===== src/rtl/bk_pkg.sv =====
// Shared definitions for the Brent-Kung operand stager.
// Holds the default operand width, the stager state encoding and the
// reference interleave helper that maps an operand pair onto the adder bus.
package bk_pkg;

    localparam int BK_WIDTH = 12;

    typedef enum logic [1:0] {
        IDLE   = 2'd0,
        SETTLE = 2'd1,
        HOLD   = 2'd2
    } bk_state_e;

    // Adder INPUTS layout: even bits carry operand A, odd bits carry operand B.
    function automatic logic [2*BK_WIDTH-1:0] bk_interleave_f(
        input logic [BK_WIDTH-1:0] a,
        input logic [BK_WIDTH-1:0] b
    );
        logic [2*BK_WIDTH-1:0] bus;
        bus = '0;
        for (int i = 0; i < BK_WIDTH; i++) begin
            bus[2*i]   = a[i];
            bus[2*i+1] = b[i];
        end
        return bus;
    endfunction

endpackage : bk_pkg


===== src/rtl/bk_interleave.sv =====
// Combinational packer from an operand pair onto the interleaved adder bus.
// Bit 2i of the bus carries a[i], bit 2i+1 carries b[i].
module bk_interleave
    import bk_pkg::*;
#(
    parameter int WIDTH = BK_WIDTH
) (
    input  logic [WIDTH-1:0]   a,
    input  logic [WIDTH-1:0]   b,
    output logic [2*WIDTH-1:0] bus
);

    // Scatter the two operands onto alternating bus lanes.
    always_comb begin
        bus = '0;
        for (int i = 0; i < WIDTH; i++) begin
            bus[2*i]   = a[i];
            bus[2*i+1] = b[i];
        end
    end

endmodule : bk_interleave


===== src/rtl/bk_operand_stager.sv =====
// Registered front/back end wrapped around an external combinational
// Brent-Kung adder. Operands arrive over valid/ready, are packed onto the
// adder's interleaved INPUTS bus, held for SETTLE_CYC cycles, and the
// adder's OUTS are then captured and offered downstream over valid/ready.
//
// Optional build macro: BK_STAGER_CHECK_EN
//   defined   - a shadow adder recomputes a+b from the captured operands and
//               any disagreement with add_outs at the sample cycle sets the
//               sticky mismatch_err flag (cleared only by rst).
//   undefined - mismatch_err is tied low and no shadow logic is built.
module bk_operand_stager
    import bk_pkg::*;
#(
    parameter int WIDTH      = BK_WIDTH,
    parameter int SETTLE_CYC = 1
) (
    input  logic               clk,
    input  logic               rst,
    input  logic               in_valid,
    output logic               in_ready,
    input  logic [WIDTH-1:0]   in_a,
    input  logic [WIDTH-1:0]   in_b,
    output logic [2*WIDTH-1:0] add_inputs,
    input  logic [WIDTH:0]     add_outs,
    output logic               out_valid,
    input  logic               out_ready,
    output logic [WIDTH:0]     out_sum,
    output logic               mismatch_err
);

    // Counter only needs to hold SETTLE_CYC; guard the width for illegal values
    // so the elaboration error below is the only complaint.
    localparam int               CNT_W    = (SETTLE_CYC < 1) ? 1 : $clog2(SETTLE_CYC + 1);
    localparam logic [CNT_W-1:0] CNT_LOAD = CNT_W'(SETTLE_CYC);
    localparam logic [CNT_W-1:0] CNT_ONE  = CNT_W'(1);

    generate
        if (SETTLE_CYC < 1) begin : g_bad_settle
            $error("bk_operand_stager: SETTLE_CYC must be at least 1");
        end
    endgenerate

    bk_state_e          state_q;
    bk_state_e          state_d;
    logic [CNT_W-1:0]   cnt_q;
    logic [CNT_W-1:0]   cnt_d;
    logic [2*WIDTH-1:0] add_inputs_q;
    logic [2*WIDTH-1:0] add_inputs_d;
    logic               out_valid_q;
    logic               out_valid_d;
    logic [WIDTH:0]     out_sum_q;
    logic [WIDTH:0]     out_sum_d;

    logic [2*WIDTH-1:0] packed_s;
    logic               in_ready_s;
    logic               accept_s;
    logic               sample_s;

    bk_interleave #(
        .WIDTH (WIDTH)
    ) u_pack (
        .a   (in_a),
        .b   (in_b),
        .bus (packed_s)
    );

    // Ready is open in IDLE, follows the consumer in HOLD, and is held low
    // during reset so nothing is accepted on a reset edge.
    always_comb begin
        in_ready_s = 1'b0;
        if (rst) begin
            in_ready_s = 1'b0;
        end else begin
            case (state_q)
                IDLE:    in_ready_s = 1'b1;
                HOLD:    in_ready_s = out_ready;
                default: in_ready_s = 1'b0;
            endcase
        end
    end

    assign accept_s = in_valid & in_ready_s;

    // The last settle cycle is the one in which add_outs is captured.
    assign sample_s = (state_q == SETTLE) && (cnt_q == CNT_ONE);

    // Next-state and datapath updates for the IDLE -> SETTLE -> HOLD sequence.
    always_comb begin
        state_d      = state_q;
        cnt_d        = cnt_q;
        add_inputs_d = add_inputs_q;
        out_valid_d  = out_valid_q;
        out_sum_d    = out_sum_q;
        case (state_q)
            IDLE: begin
                if (accept_s) begin
                    state_d      = SETTLE;
                    cnt_d        = CNT_LOAD;
                    add_inputs_d = packed_s;
                end else begin
                    state_d = IDLE;
                end
            end
            SETTLE: begin
                if (sample_s) begin
                    state_d     = HOLD;
                    cnt_d       = '0;
                    out_sum_d   = add_outs;
                    out_valid_d = 1'b1;
                end else begin
                    cnt_d = cnt_q - CNT_ONE;
                end
            end
            HOLD: begin
                if (out_ready) begin
                    // Result is consumed; a waiting operand pair is taken in
                    // the same cycle so back-to-back traffic has no bubble.
                    out_valid_d = 1'b0;
                    if (accept_s) begin
                        state_d      = SETTLE;
                        cnt_d        = CNT_LOAD;
                        add_inputs_d = packed_s;
                    end else begin
                        state_d = IDLE;
                    end
                end else begin
                    out_valid_d = 1'b1;
                end
            end
            default: begin
                state_d     = IDLE;
                cnt_d       = '0;
                out_valid_d = 1'b0;
            end
        endcase
    end

    // State, counter and all registered outputs of the stager.
    always_ff @(posedge clk) begin
        if (rst) begin
            state_q      <= IDLE;
            cnt_q        <= '0;
            add_inputs_q <= '0;
            out_valid_q  <= 1'b0;
            out_sum_q    <= '0;
        end else begin
            state_q      <= state_d;
            cnt_q        <= cnt_d;
            add_inputs_q <= add_inputs_d;
            out_valid_q  <= out_valid_d;
            out_sum_q    <= out_sum_d;
        end
    end

    assign in_ready   = in_ready_s;
    assign add_inputs = add_inputs_q;
    assign out_valid  = out_valid_q;
    assign out_sum    = out_sum_q;

`ifdef BK_STAGER_CHECK_EN
    logic [WIDTH-1:0] op_a_q;
    logic [WIDTH-1:0] op_a_d;
    logic [WIDTH-1:0] op_b_q;
    logic [WIDTH-1:0] op_b_d;
    logic [WIDTH:0]   shadow_sum_s;
    logic             mismatch_q;
    logic             mismatch_d;

    // Keep a plain copy of the accepted operands for the shadow adder.
    always_comb begin
        if (accept_s) begin
            op_a_d = in_a;
            op_b_d = in_b;
        end else begin
            op_a_d = op_a_q;
            op_b_d = op_b_q;
        end
    end

    assign shadow_sum_s = {1'b0, op_a_q} + {1'b0, op_b_q};

    // Flag any disagreement at the capture cycle; the flag never self-clears.
    always_comb begin
        if (sample_s && (shadow_sum_s != add_outs)) begin
            mismatch_d = 1'b1;
        end else begin
            mismatch_d = mismatch_q;
        end
    end

    // Shadow operand copy and sticky error flag.
    always_ff @(posedge clk) begin
        if (rst) begin
            op_a_q     <= '0;
            op_b_q     <= '0;
            mismatch_q <= 1'b0;
        end else begin
            op_a_q     <= op_a_d;
            op_b_q     <= op_b_d;
            mismatch_q <= mismatch_d;
        end
    end

    assign mismatch_err = mismatch_q;
`else
    assign mismatch_err = 1'b0;
`endif

endmodule : bk_operand_stager


===== config.mk =====
export PLATFORM = asap7
export DESIGN_NAME = bk_operand_stager
export DESIGN_NICKNAME = d
export VERILOG_FILES = /design/src/rtl/bk_pkg.sv /design/src/rtl/bk_interleave.sv /design/src/rtl/bk_operand_stager.sv
export SDC_FILE = /design/constraint.sdc
export NUM_CORES = 1
export LEC_CHECK = 0
export BUFFER_PORTS_ARGS = -buffer_cell BUFx4_ASAP7_75t_R
export CAP_MARGIN = 40
export CORE_MARGIN = 3
export CORE_UTILIZATION = 30
export CORNER = TC
export CTS_CLUSTER_DIAMETER = 50
export DETAILED_ROUTE_END_ITERATION = 12
export GPL_ROUTABILITY_DRIVEN = 0
export SYNTH_ARGS = -nofsm -noshare
export SYNTH_HDL_FRONTEND = slang
export SYNTH_SLANG_ARGS = --single-unit

===== constraint.sdc =====
# times in ps, capacitances in fF
create_clock -name clk -period 210 [get_ports clk]
set_input_delay 52.5 -clock clk [delete_from_list [all_inputs] [get_ports clk]]
set_output_delay 52.5 -clock clk [all_outputs]
set_load 0.5 [all_outputs]

Word level (Yosys, flattened, before mapping)
Cells that the tools add are included.

Register bits: 41. Bits in latches: 0. Bits in writable memories: 0. ROM bits: 0. Bits of input ports: 41. Output and inout port bits: 40. Word-level logic and storage cells: 35. Memories: 0.

Add/subtract/negate cells: 1. $mul: 0. Divide/modulo/power cells: 0. $lt $le $gt $ge: 0. Equality and inequality tests: 4. Shifts and indexed selects: 0. Mux-type cells: 16. Bitwise logic cells: 2. Reductions and logical operators: 7.

Operators with widths (count): $mux W24 (2); $pmux W24 S2 (1); $reduce_and A2 Y1 (4); $mux W1 (7); $pmux W1 S3 (2); $pmux W2 S3 (1); $mux W2 (2); $ne A2 B2 Y1 const B (2); $eq A2 B1 Y1 const B (1); $eq A2 B2 Y1 const B (1); $logic_not A2 Y1 (1); $pmux W1 S2 (1); $reduce_bool A2 Y1 (1); $and A1 B1 Y1 (1); $logic_and A1 B1 Y1 (1); $not A1 Y1 (1); $sub A1 B1 Y1 const B (1).

Longest topological paths before layout
Gate-level depths: netlist (run 1).

Depth in word-level cells: 7. Depth in mapped cells: 5. Depth with buffers taken out: 3.

Cells and area by module
A second synthesis (run 1) with hierarchy kept.

Cells, all modules: 243. Area total of the unflattened synthesis: 29.189 sq um.

By module, submodules not included: bk_operand_stager (instances 1, cells each 219, area each 27.440 sq um, sequential area each 11.956 sq um); bk_interleave (instances 1, cells each 24, area each 1.750 sq um, sequential area each 0.000 sq um).

Worst setup path after synthesis (run 1)
No wires, ideal clock.

Path type: reg-to-output. From: register state_q[1]. To: output in_ready. Data arrival time: 153.6 ps. Required time: 157.5 ps. Slack: 3.9 ps. Stages on the path, launching flop included: 4. Path buffers: 1. Cell sequence: DFFHQNx1 -> OR2x2 -> BUFx2 -> AND3x1.

Cells in the longest elaborated chain, start to end: 3. Elaborated cells on any way between the ends: 4. Those cells by class: 1 x eq/ne; 2 x mux; 1 x reduce/logical.

Ends and longest elaborated chain: start: declaration (RTL line bk_operand_stager.sv:43) `bk_state_e state_q;`; start signal: assignment (RTL line bk_operand_stager.sv:147) `state_q <= state_d;`; $eq A2 B2 Y1 or $logic_not A2 Y1 (tied branches) (RTL line bk_operand_stager.sv:74) `case (state_q)`; $pmux W1 S2 (*) (RTL line bk_operand_stager.sv:74); $mux W1 (*) (RTL line bk_operand_stager.sv:71) `if (rst) begin`; end: declaration (RTL line bk_operand_stager.sv:20) `output logic in_ready,`.

Mark *: on every way between the ends. The rest lies on a longest branch, timed or not.

Final worst setup path (run 1)
Ends and elaborated chain as after synthesis.

==> flow_summary_export.csv, run 1 <==
group,metric,value,unit
run_status,status,"finished with violations",
run_status,violations,"setup timing",
floorplanning,io_pins,81,
logic_synthesis,syn_area,27.7,um^2
critical_path,critPathBufInv,1,
clock_network,cts_max_path_buffers,2,
timing,min_period,239,ps
timing,setup_viol,27,
timing,hold_violations,0,
finish,layout-drive-gt1-share,53.0,%
global_routing,grt_max_degree,25,
finish,fin_nets,369,
timing,slew_headroom,73.8,%
global_routing,grt_usage,3.92,%
critical_path,cp_max_fo,2,
clock_network,clkSinkCount,41,
timing,hold_ws,35.7,ps
timing,period_share,114,%
run,maxCapViolCount,0,
critical_path,crit_path_max_incr_delay,63,ps
timing,drv_slew,0,
place,place_area,37.4,um^2
critical_path,cpMaxStageDelayCell,"DFFHQNx1",
timing,skew,6.74,ps
critical_path,critPathRequiredTime,158,ps
critical_path,cp.arrival,186,ps
clock_network,worstSkewPairLatency,54,ps
critical_path,cpLargestDelayFamily,"flip-flops",
floorplanning,core_area,87.7,um^2
routing,drt-initial-drc-count,64,
timing,max_freq,4190,MHz
routing,ant_nets,0,
clock_network,clk_pin_slew,39,ps
timing,worstMarginPinSlew,83.8,ps
critical_path,path_cells,"OR2x6 > AND3x1 > BUFx4f",
timing,rsz0062_at_grt,"yes",
pwr,leakagePower,0.0452,uW
logic_synthesis,yosysUniqueCellTypes,22,
finish,stdcell_area,41.7,um^2
critical_path,critPathLaunchType,"flop",
routing,routed.top_layer,"M5",
critical_path,critical_path_class,"flop to output port",
logic_synthesis,synth_top_area_share,43.2,%
clock_network,htree_levels,2,
floorplanning,die_area,243,um^2
routing,vias_per_cell,5.90,
place,hpwl,631,um
clock_network,root_buffer,"BUFx2",
global_routing,grt_pass1_vias,2233,
clock_network,cts_tree,"built",
timing,setup_ws,-28.9,ps
floorplanning,die_x,15.6,um
logic_synthesis,ys_ff_latch,41,
logic_synthesis,yosys.area.top_type,"DFFHQNx1",
floorplanning,dieHeight,15.6,um
routing,wl_per_cell,2.12,um
hold_path,holdCritPathClass,"input pin to flop",
logic_synthesis,yosys_warnings,1,
routing,wl_m3,333,um
routing,first_pass_iters,4,
routing,dr_total_vias,2335,
floorplanning,start_util,31.5,%
logic_synthesis,synthTopCellsByArea,"DFFHQNx1 (43%), AND5x1 (10%), NOR2x1 (7.9%)",
routing,wl_m4,129,um
clock_network,cts_inserted_buffers,5,
routing,drcViolationCount,0,
global_routing,grt_first_pass_wirelength,1.21,mm
logic_synthesis,synth_seq_area_share,43.2,%
pwr,ir_drop,2850,uV
clock_network,ctsHoldBuffers,0,
logic_synthesis,netlist_instances,219,
critical_path,end_kind,"output port",
floorplanning,rows,34,
logic_synthesis,syn_avg_cell_area,0.126,um^2
routing,wl,840,um
logic_synthesis,synth_fp_nets,260,
finish,antenna_cells,0,
routing,wl_m2,299,um
place,io_buffers,79,
pwr,cellPowerDensity,12000,mW/mm^2
finish,syn_to_final_growth,50.5,%
global_routing,gr-total-overflow,0,
[layout make-up]
cell class                 count  area [um^2]
clock buffer                   7        0.554
fill                         502         46.1
inverter                      44         2.01
multi-input combinational    111         11.9
sequential                    41         12.0
tap                           68         1.98
tie                            1       0.0437
timing repair buffer         124         13.3
[per-stage QoR]
step,setup TNS [ps],utilization (%),instances,power [uW],setup slack [ps]
floorplan,0,-,219,331,3.87
detailed placement,-150,42.6,361,384,-11.3
finish,-194,47.5,396,501,-28.9
global placement,-125,42.6,361,384,-9.55
CTS,-364,44.8,377,490,-31.6
global route,-381,47.5,396,520,-39.5
[worst register-to-register path, stage delays in order, from the launching register on]
cell	delay (ps)
DFFHQNx1	63
BUFx3	24
BUFx6f	17
NOR2x2	9
OR4x2	51
BUFx6f	27
AOI221x1	15
[registers in the layout (all words and copies together), names as in the netlist]
register / count
add_inputs: 24
out_sum: 13
state_q: 2
cnt_q: 1
out_valid: 1
[report_power, final]
| group | leakage (uW) | internal, uW | switching [uW] | total (uW) |
|---|---|---|---|---|
| sequential | 0.00916 | 250 | 7.79 | 258 |
| combinational | 0.0355 | 83.7 | 50.6 | 134 |
| clock | 0.000546 | 37.7 | 71.4 | 109 |
| total | 0.0452 | 372 | 130 | 501 |
[cells in the mapped netlist, drive strengths merged]
master and n:
BUF 22, OA211 13, NOR2 25, AND5 24
AOI21 1, OR3 1, OA31 1, OR4 14
AND3 3, AO21 24, DFFHQN 41, OR2 1
INV 44, TIELO 1, AOI221 1, OA21 2
AND2 1
[path summary, 6_finish.rpt]
check	from	cells past startpoint	endpoint	slack, ps
hold / removal	in_a[6]	3	add_inputs[12]	36
hold reg to reg	out_sum[4]	2	out_sum[4]	75
setup reg to reg	state_q[1]	6	cnt_q	-11
setup / recovery	state_q[1]	3	in_ready	-29
[metal layers]
layer	GRT usage [%]	vias up
M1	-	967
M2	7.36	1170
M3	6.44	148
M4	3.43	50
M5	2.38	0
M6	0	0
M7	0	-
[layout by cell type (no fill, tap or decap), types with 2 or more instances in the layout]
cell type  count
AO21x1         5
BUFx3         33
AND5x1        24
OA211x2       13
BUFx2          7
BUFx4         60
OR4x1         13
OA21x2         2
NOR2x1        24
DFFHQNx1      41
BUFx4f        20
AO21x2        19
BUFx6f         8
AND3x1         2
BUFx12f        3
INVx1         41
[cell families after synthesis]
logic type | after synthesis | share of synthesized area, %
buf+inv | 66 | 14.8
compound gates | 42 | 16.8
simple gates | 69 | 25.1
flops | 41 | 43.2
other cells | 1 | 0.158
[repair_timing]
| item | 4_1_cts | 5_1_grt |
|---|---|---|
| setup endpoints to repair | 1 | 69 |
| setup buffers | 8 | 20 |
| gates cloned | 1 | 2 |
| pin swaps | 13 | 11 |
| resized for setup | 13 | 28 |
Power figures use the tool's default switching activity.
==> inputs of run 2 (changes only) <==
--- a/config.mk
+++ b/config.mk
@@ -5,6 +5,7 @@
 export SDC_FILE = /design/constraint.sdc
 export NUM_CORES = 1
 export LEC_CHECK = 0
+export ABC_AREA = 1
 export BUFFER_PORTS_ARGS = -buffer_cell BUFx4_ASAP7_75t_R
 export CAP_MARGIN = 40
 export CORE_MARGIN = 3
@@ -13,6 +14,7 @@
 export CTS_CLUSTER_DIAMETER = 50
 export DETAILED_ROUTE_END_ITERATION = 12
 export GPL_ROUTABILITY_DRIVEN = 0
+export PLACE_DENSITY_LB_ADDON = 0.1
 export SYNTH_ARGS = -nofsm -noshare
 export SYNTH_HDL_FRONTEND = slang
 export SYNTH_SLANG_ARGS = --single-unit
==> flow_summary_export.csv, run 2 <==
group,metric,value,unit
place,hpwl,648,um
critical_path,cpMaxStageDelayCell,"DFFHQNx1",
clock_network,cts_inserted_buffers,5,
floorplanning,start_util,31.2,%
timing,skew,5.24,ps
critical_path,crit_path_max_incr_delay,70,ps
critical_path,critPathBufInv,1,
finish,fin_nets,390,
routing,drt-initial-drc-count,32,
routing,wl,829,um
timing,worstMarginPinSlew,94.2,ps
critical_path,cp.arrival,179,ps
clock_network,worstSkewPairLatency,55,ps
logic_synthesis,synth_fp_nets,272,
critical_path,end_kind,"output port",
timing,setup_viol,19,
global_routing,gr-total-overflow,0,
run_status,violations,"setup timing",
routing,ant_nets,0,
logic_synthesis,synth.most_common_cell,"DFFHQNx1",
floorplanning,rows,38,
critical_path,critical_path_class,"flop to output port",
global_routing,grt_max_degree,40,
critical_path,path_cells,"NOR2x2 > NOR2x2 > BUFx6f",
clock_network,clkSinkCount,41,
finish,layout-drive-gt1-share,57.1,%
logic_synthesis,synth_seq_area_share,35.5,%
clock_network,htree_levels,2,
timing,period_share,110,%
finish,mostFrequentLayoutCells,"BUFx4 (50), DFFHQNx1 (41), AOI21x1 (39)",
clock_network,cts_tree,"built",
finish,antenna_cells,0,
timing,fin_tns_setup,-57.2,ps
logic_synthesis,syn_avg_cell_area,0.146,um^2
logic_synthesis,yosysUniqueCellTypes,21,
timing,setup_ws,-21.8,ps
critical_path,cp_common_cell,"NOR2x2",
critical_path,cp_max_fo,2,
hold_path,holdCritPathClass,"input pin to flop",
floorplanning,core_area,108,um^2
logic_synthesis,synth_comb_area_leader,"simple AND/OR/NAND/NOR gates",
critical_path,reg2reg_from,"state_q[0]",
pwr,p_total,542,uW
logic_synthesis,synthTopCellsByArea,"DFFHQNx1 (35%), NAND3x2 (16%), AOI21x1 (13%)",
logic_synthesis,synth_fa_ha_area_share,0,%
routing,drcViolationCount,0,
timing,min_period,232,ps
logic_synthesis,ys_top_cells_by_count,"DFFHQNx1 (41), INVx1 (40), AOI21x1 (39)",
logic_synthesis,synth_simple_gate_area_share,29.0,%
clock_network,clk_pin_slew,40,ps
logic_synthesis,yosys_warnings,1,
critical_path,critPathRequiredTime,158,ps
logic_synthesis,synth-xor-area-share,0,%
place,io_buffers,79,
floorplanning,dieHeight,16.6,um
clock_network,root_buffer,"BUFx2",
finish,syn_to_final_growth,47.7,%
logic_synthesis,synth_top_area_share,35.5,%
logic_synthesis,netlist_instances,231,
finish,final_util,46.1,%
global_routing,grt_first_pass_wirelength,1.25,mm
global_routing,grt_usage,3.65,%
floorplanning,io_pins,81,
timing,drv_slew,0,
timing,max_freq,4310,MHz
logic_synthesis,async_flop_share,0,%
pwr,ir_drop,3260,uV
logic_synthesis,synth_compound_area_share,22.8,%
logic_synthesis,yosys.area.top_type,"DFFHQNx1",
clock_network,ctsHoldBuffers,0,
timing,slew_headroom,70.6,%
pwr,cellPowerDensity,10900,mW/mm^2
routing,wl_per_cell,1.95,um
logic_synthesis,ys_ff_latch,41,
finish,final_common_cell,"BUFx4",
pwr,leakagePower,0.0523,uW
clock_network,cts_max_path_buffers,2,
critical_path,critPathLaunchType,"flop",
floorplanning,die_area,276,um^2
timing,hold_ws,17.8,ps
routing,first_pass_iters,3,
finish,largest_register_ff_count,24,
timing,hold_violations,0,
run_status,status,"finished with violations",
logic_synthesis,syn_area,33.7,um^2
critical_path,cpLargestDelayFamily,"flip-flops",
global_routing,grt_pass1_vias,2154,
finish,fillers,575,
floorplanning,die_x,16.6,um
routing,vias_per_cell,5.23,
logic_synthesis,synth_ff_type,"DFFHQNx1",
routing,dr_total_vias,2230,
critical_path,cp-startpoint,"state_q[1]",
timing,rsz0062_at_grt,"yes",
run,maxCapViolCount,0,
hold_path,min_from,"add_outs[3]",
[run 2: changes by cell type after synthesis, sizes merged, moves of 24 or more]
cell and delta:
NAND3 +24, AOI21 +38, NAND2 +29, AND5 -24
AO21 -24, OAI21 +27
[run 2: cell families after synthesis]
family	Yosys count
compound gates	66
buf+inv	63
simple gates	60
flops	41
other cells	1
[run 2: power by group]
group / total, uW / internal (uW) / switching [uW]
Sequential: 248 / 243 / 4.86
Clock: 146 / 68.7 / 77.4
Combinational: 148 / 71.7 / 76.3
[run 2: final timing paths]
kind                                  endpoint  slack (ps)  cells after the start
worst max-delay path                  in_ready         -22                      3
worst min-delay path                out_sum[3]          18                      3
worst min register to register           cnt_q          55                      1
worst max register to register  add_inputs[23]          -4                      7
[run 2: worst register-to-register path, stage delays in order, from the launching register on]
cell      delay [ps]
DFFHQNx1          70
BUFx3             30
INVx4             10
NOR2x2            12
NAND2x2           22
BUFx6f            28
OAI21x1           15
AOI21x1           12
[run 2: what timing repair did]
item | in CTS | in global routing
endpoints found under the setup margin | 28 | 78
gates cloned | 3 | 0
setup buffers | 5 | 28
resized for setup | 19 | 67
pin swaps | 3 | 20
[run 2: metrics by stage]
stage / setup slack, ps / std cells / area (um^2)
2_1_floorplan: -2.13 / 231 / 33.7
4_1_cts: -26.2 / 398 / 45.8
5_1_grt: -32.3 / 426 / 49.8
3_5_place_dp: -5.45 / 382 / 43.8
6_report: -21.8 / 426 / 49.8
3_3_place_gp: -3.72 / 382 / 43.8
[run 2: per-layer routing]
metal	routed length, um	track usage, %	share of wire, %
M3	342	6.12	41
M6	0	0	0
M5	102	2.65	12
M2	286	6.72	34
M4	97	2.72	12
M7	0	0	0
[run 2: final cells by class]
class                   count  area (um^2)  area share (%)
multi-input cells         126         18.1            36.3
repair buffers            129         14.1            28.4
flip-flops and latches     41         12.0            24.0
inverters                  45         2.54            5.10
well taps                  76         2.22            4.45
clock buffers               8        0.846            1.70
tie cells                   1       0.0437          0.0879
==> inputs of run 3 (changes only) <==
--- a/config.mk
+++ b/config.mk
@@ -8,6 +8,7 @@
 export ABC_AREA = 1
 export BUFFER_PORTS_ARGS = -buffer_cell BUFx4_ASAP7_75t_R
 export CAP_MARGIN = 40
+export CORE_ASPECT_RATIO = 1.25
 export CORE_MARGIN = 3
 export CORE_UTILIZATION = 30
 export CORNER = TC
==> flow_summary_export.csv, run 3 (synthesized netlist as in run 2, its figures left out) <==
group,metric,value,unit
timing,worstMarginPinSlew,103,ps
routing,wl,847,um
floorplanning,io_pins,81,
hold_path,whs_endpoint,"out_sum[9]",
critical_path,cpLargestDelayFamily,"flip-flops",
clock_network,htree_levels,2,
clock_network,cts_max_path_buffers,2,
finish,final_util,43.7,%
routing,drt-initial-drc-count,12,
finish,final_cells,413,
clock_network,cts_inserted_buffers,5,
finish,layout-drive-gt1-share,52.3,%
place,pre_cts_slack,-5.92,ps
critical_path,end_kind,"output port",
clock_network,clkSinkCount,41,
finish,final_common_cell,"BUFx4",
routing,ant_nets,0,
critical_path,cp.arrival,175,ps
global_routing,grt_usage,3.65,%
clock_network,cts_tree,"built",
critical_path,reg2reg_from,"state_q[1]",
place,place_inst,392,
routing,wl_per_cell,2.05,um
timing,min_period,228,ps
run_status,status,"finished with violations",
hold_path,min_from,"add_outs[9]",
clock_network,worstSkewPairLatency,57,ps
finish,syn_to_final_growth,42.3,%
run,maxCapViolCount,0,
global_routing,grt_first_pass_wirelength,1.23,mm
critical_path,timing.rr.end,"out_valid",
pwr,leakagePower,0.0479,uW
routing,drcViolationCount,0,
timing,drv_slew,0,
run_status,violations,"setup timing",
clock_network,clk_pin_slew,24,ps
finish,multi_input_area,18.4,um^2
timing,fin_tns_setup,-17.8,ps
hold_path,min_path_cells,3,
critical_path,crit_path_max_incr_delay,64,ps
routing,first_pass_iters,4,
finish,antenna_cells,0,
floorplanning,dieHeight,17.9,um
critical_path,cp_common_cell,"NOR2x2",
global_routing,grt_max_degree,40,
routing,dr_total_vias,2163,
timing,period_share,108,%
finish,fillers,559,
critical_path,cpMaxStageDelayCell,"DFFHQNx1",
critical_path,critical_path_class,"flop to output port",
finish,largest_register_ff_count,24,
finish,register_area,12.0,um^2
timing,hold_violations,0,
timing,setup_viol,1,
floorplanning,die_x,15.5,um
pwr,ir_drop,4370,uV
place,io_buffers,79,
critical_path,path_cells,"NOR2x2 > NOR2x2 > BUFx6f",
critical_path,critPathLaunchType,"flop",
floorplanning,start_util,30.7,%
timing,hold_ws,20.9,ps
floorplanning,rows,43,
finish,fin_nets,368,
timing,max_freq,4390,MHz
critical_path,rr_worst_depth,6,
timing,rsz0062_at_grt,"yes",
floorplanning,core_area,110,um^2
finish,mostFrequentLayoutCells,"BUFx4 (80), DFFHQNx1 (41), AOI21x1 (39)",
critical_path,cp_max_fo,3,
floorplanning,die_area,276,um^2
timing,skew,2.77,ps
critical_path,reg2reg_slack,0.05,ps
critical_path,critPathBufInv,1,
timing,slew_headroom,67.8,%
global_routing,grt_pass1_vias,2137,
clock_network,root_buffer,"BUFx4",
routing,vias_per_cell,5.24,
hold_path,holdCritPathClass,"input pin to flop",
timing,setup_ws,-17.8,ps
pwr,cellPowerDensity,10900,mW/mm^2
global_routing,gr-total-overflow,0,
place,hpwl,654,um
critical_path,critPathRequiredTime,158,ps
run 3: stage by stage:
step | total power, uW | instance area [um^2]
floorplan | 336 | 33.7
global placement | 385 | 43.9
detailed placement | 385 | 43.9
CTS | 514 | 45.0
global route | 542 | 48.0
finish | 523 | 48.0
run 3: per-layer routing:
layer	track usage [%]	vias up	wire, um
M1	-	894	-
M5	2.66	0	95
M4	2.61	62	102
M6	0	0	0
M2	6.77	1101	291
M7	0	-	0
M3	6.16	106	358
run 3: layout make-up:
| cell class | instances | share of cell area, % |
|---|---|---|
| multi-input cells | 126 | 38.3 |
| clock buffers | 7 | 1.46 |
| inverters | 45 | 4.99 |
| well taps | 86 | 5.23 |
| repair buffers | 107 | 25.0 |
| tie cells | 1 | 0.0912 |
| flip-flops and latches | 41 | 24.9 |
run 3: worst reg2reg max path, delay by kind of cell (launching register included):
kind            cells  stage delay, ps
compound gates      2              25
flops               1              65
buf+inv             3              68
simple gates        1              39
run 3: repair_timing:
| action | in CTS | in global routing |
|---|---|---|
| endpoints found under the hold margin | 0 | 0 |
| hold buffers | 0 | 0 |
| pin swaps | 2 | 21 |
| setup buffers | 3 | 8 |
| gates cloned | 0 | 4 |
| gates resized for setup | 4 | 54 |
| setup endpoints to repair | 1 | 56 |
run 3: worst max-delay path by stage:
| stage | from | to | cells after the start |
|---|---|---|---|
| global placement | rst | cnt_q | 7 |
| detailed placement | rst | cnt_q | 7 |
| CTS | state_q[1] | in_ready | 3 |
| floorplan | state_q[0] | add_inputs[16] | 6 |
| finish | state_q[1] | in_ready | 3 |
| global route | state_q[1] | in_ready | 3 |
run 3: where the power goes:
group	leakage [uW]	switching, uW	internal [uW]
Clock	0.000801	75.0	56.7
Sequential	0.00908	4.16	243
Combinational	0.0380	76.2	67.5
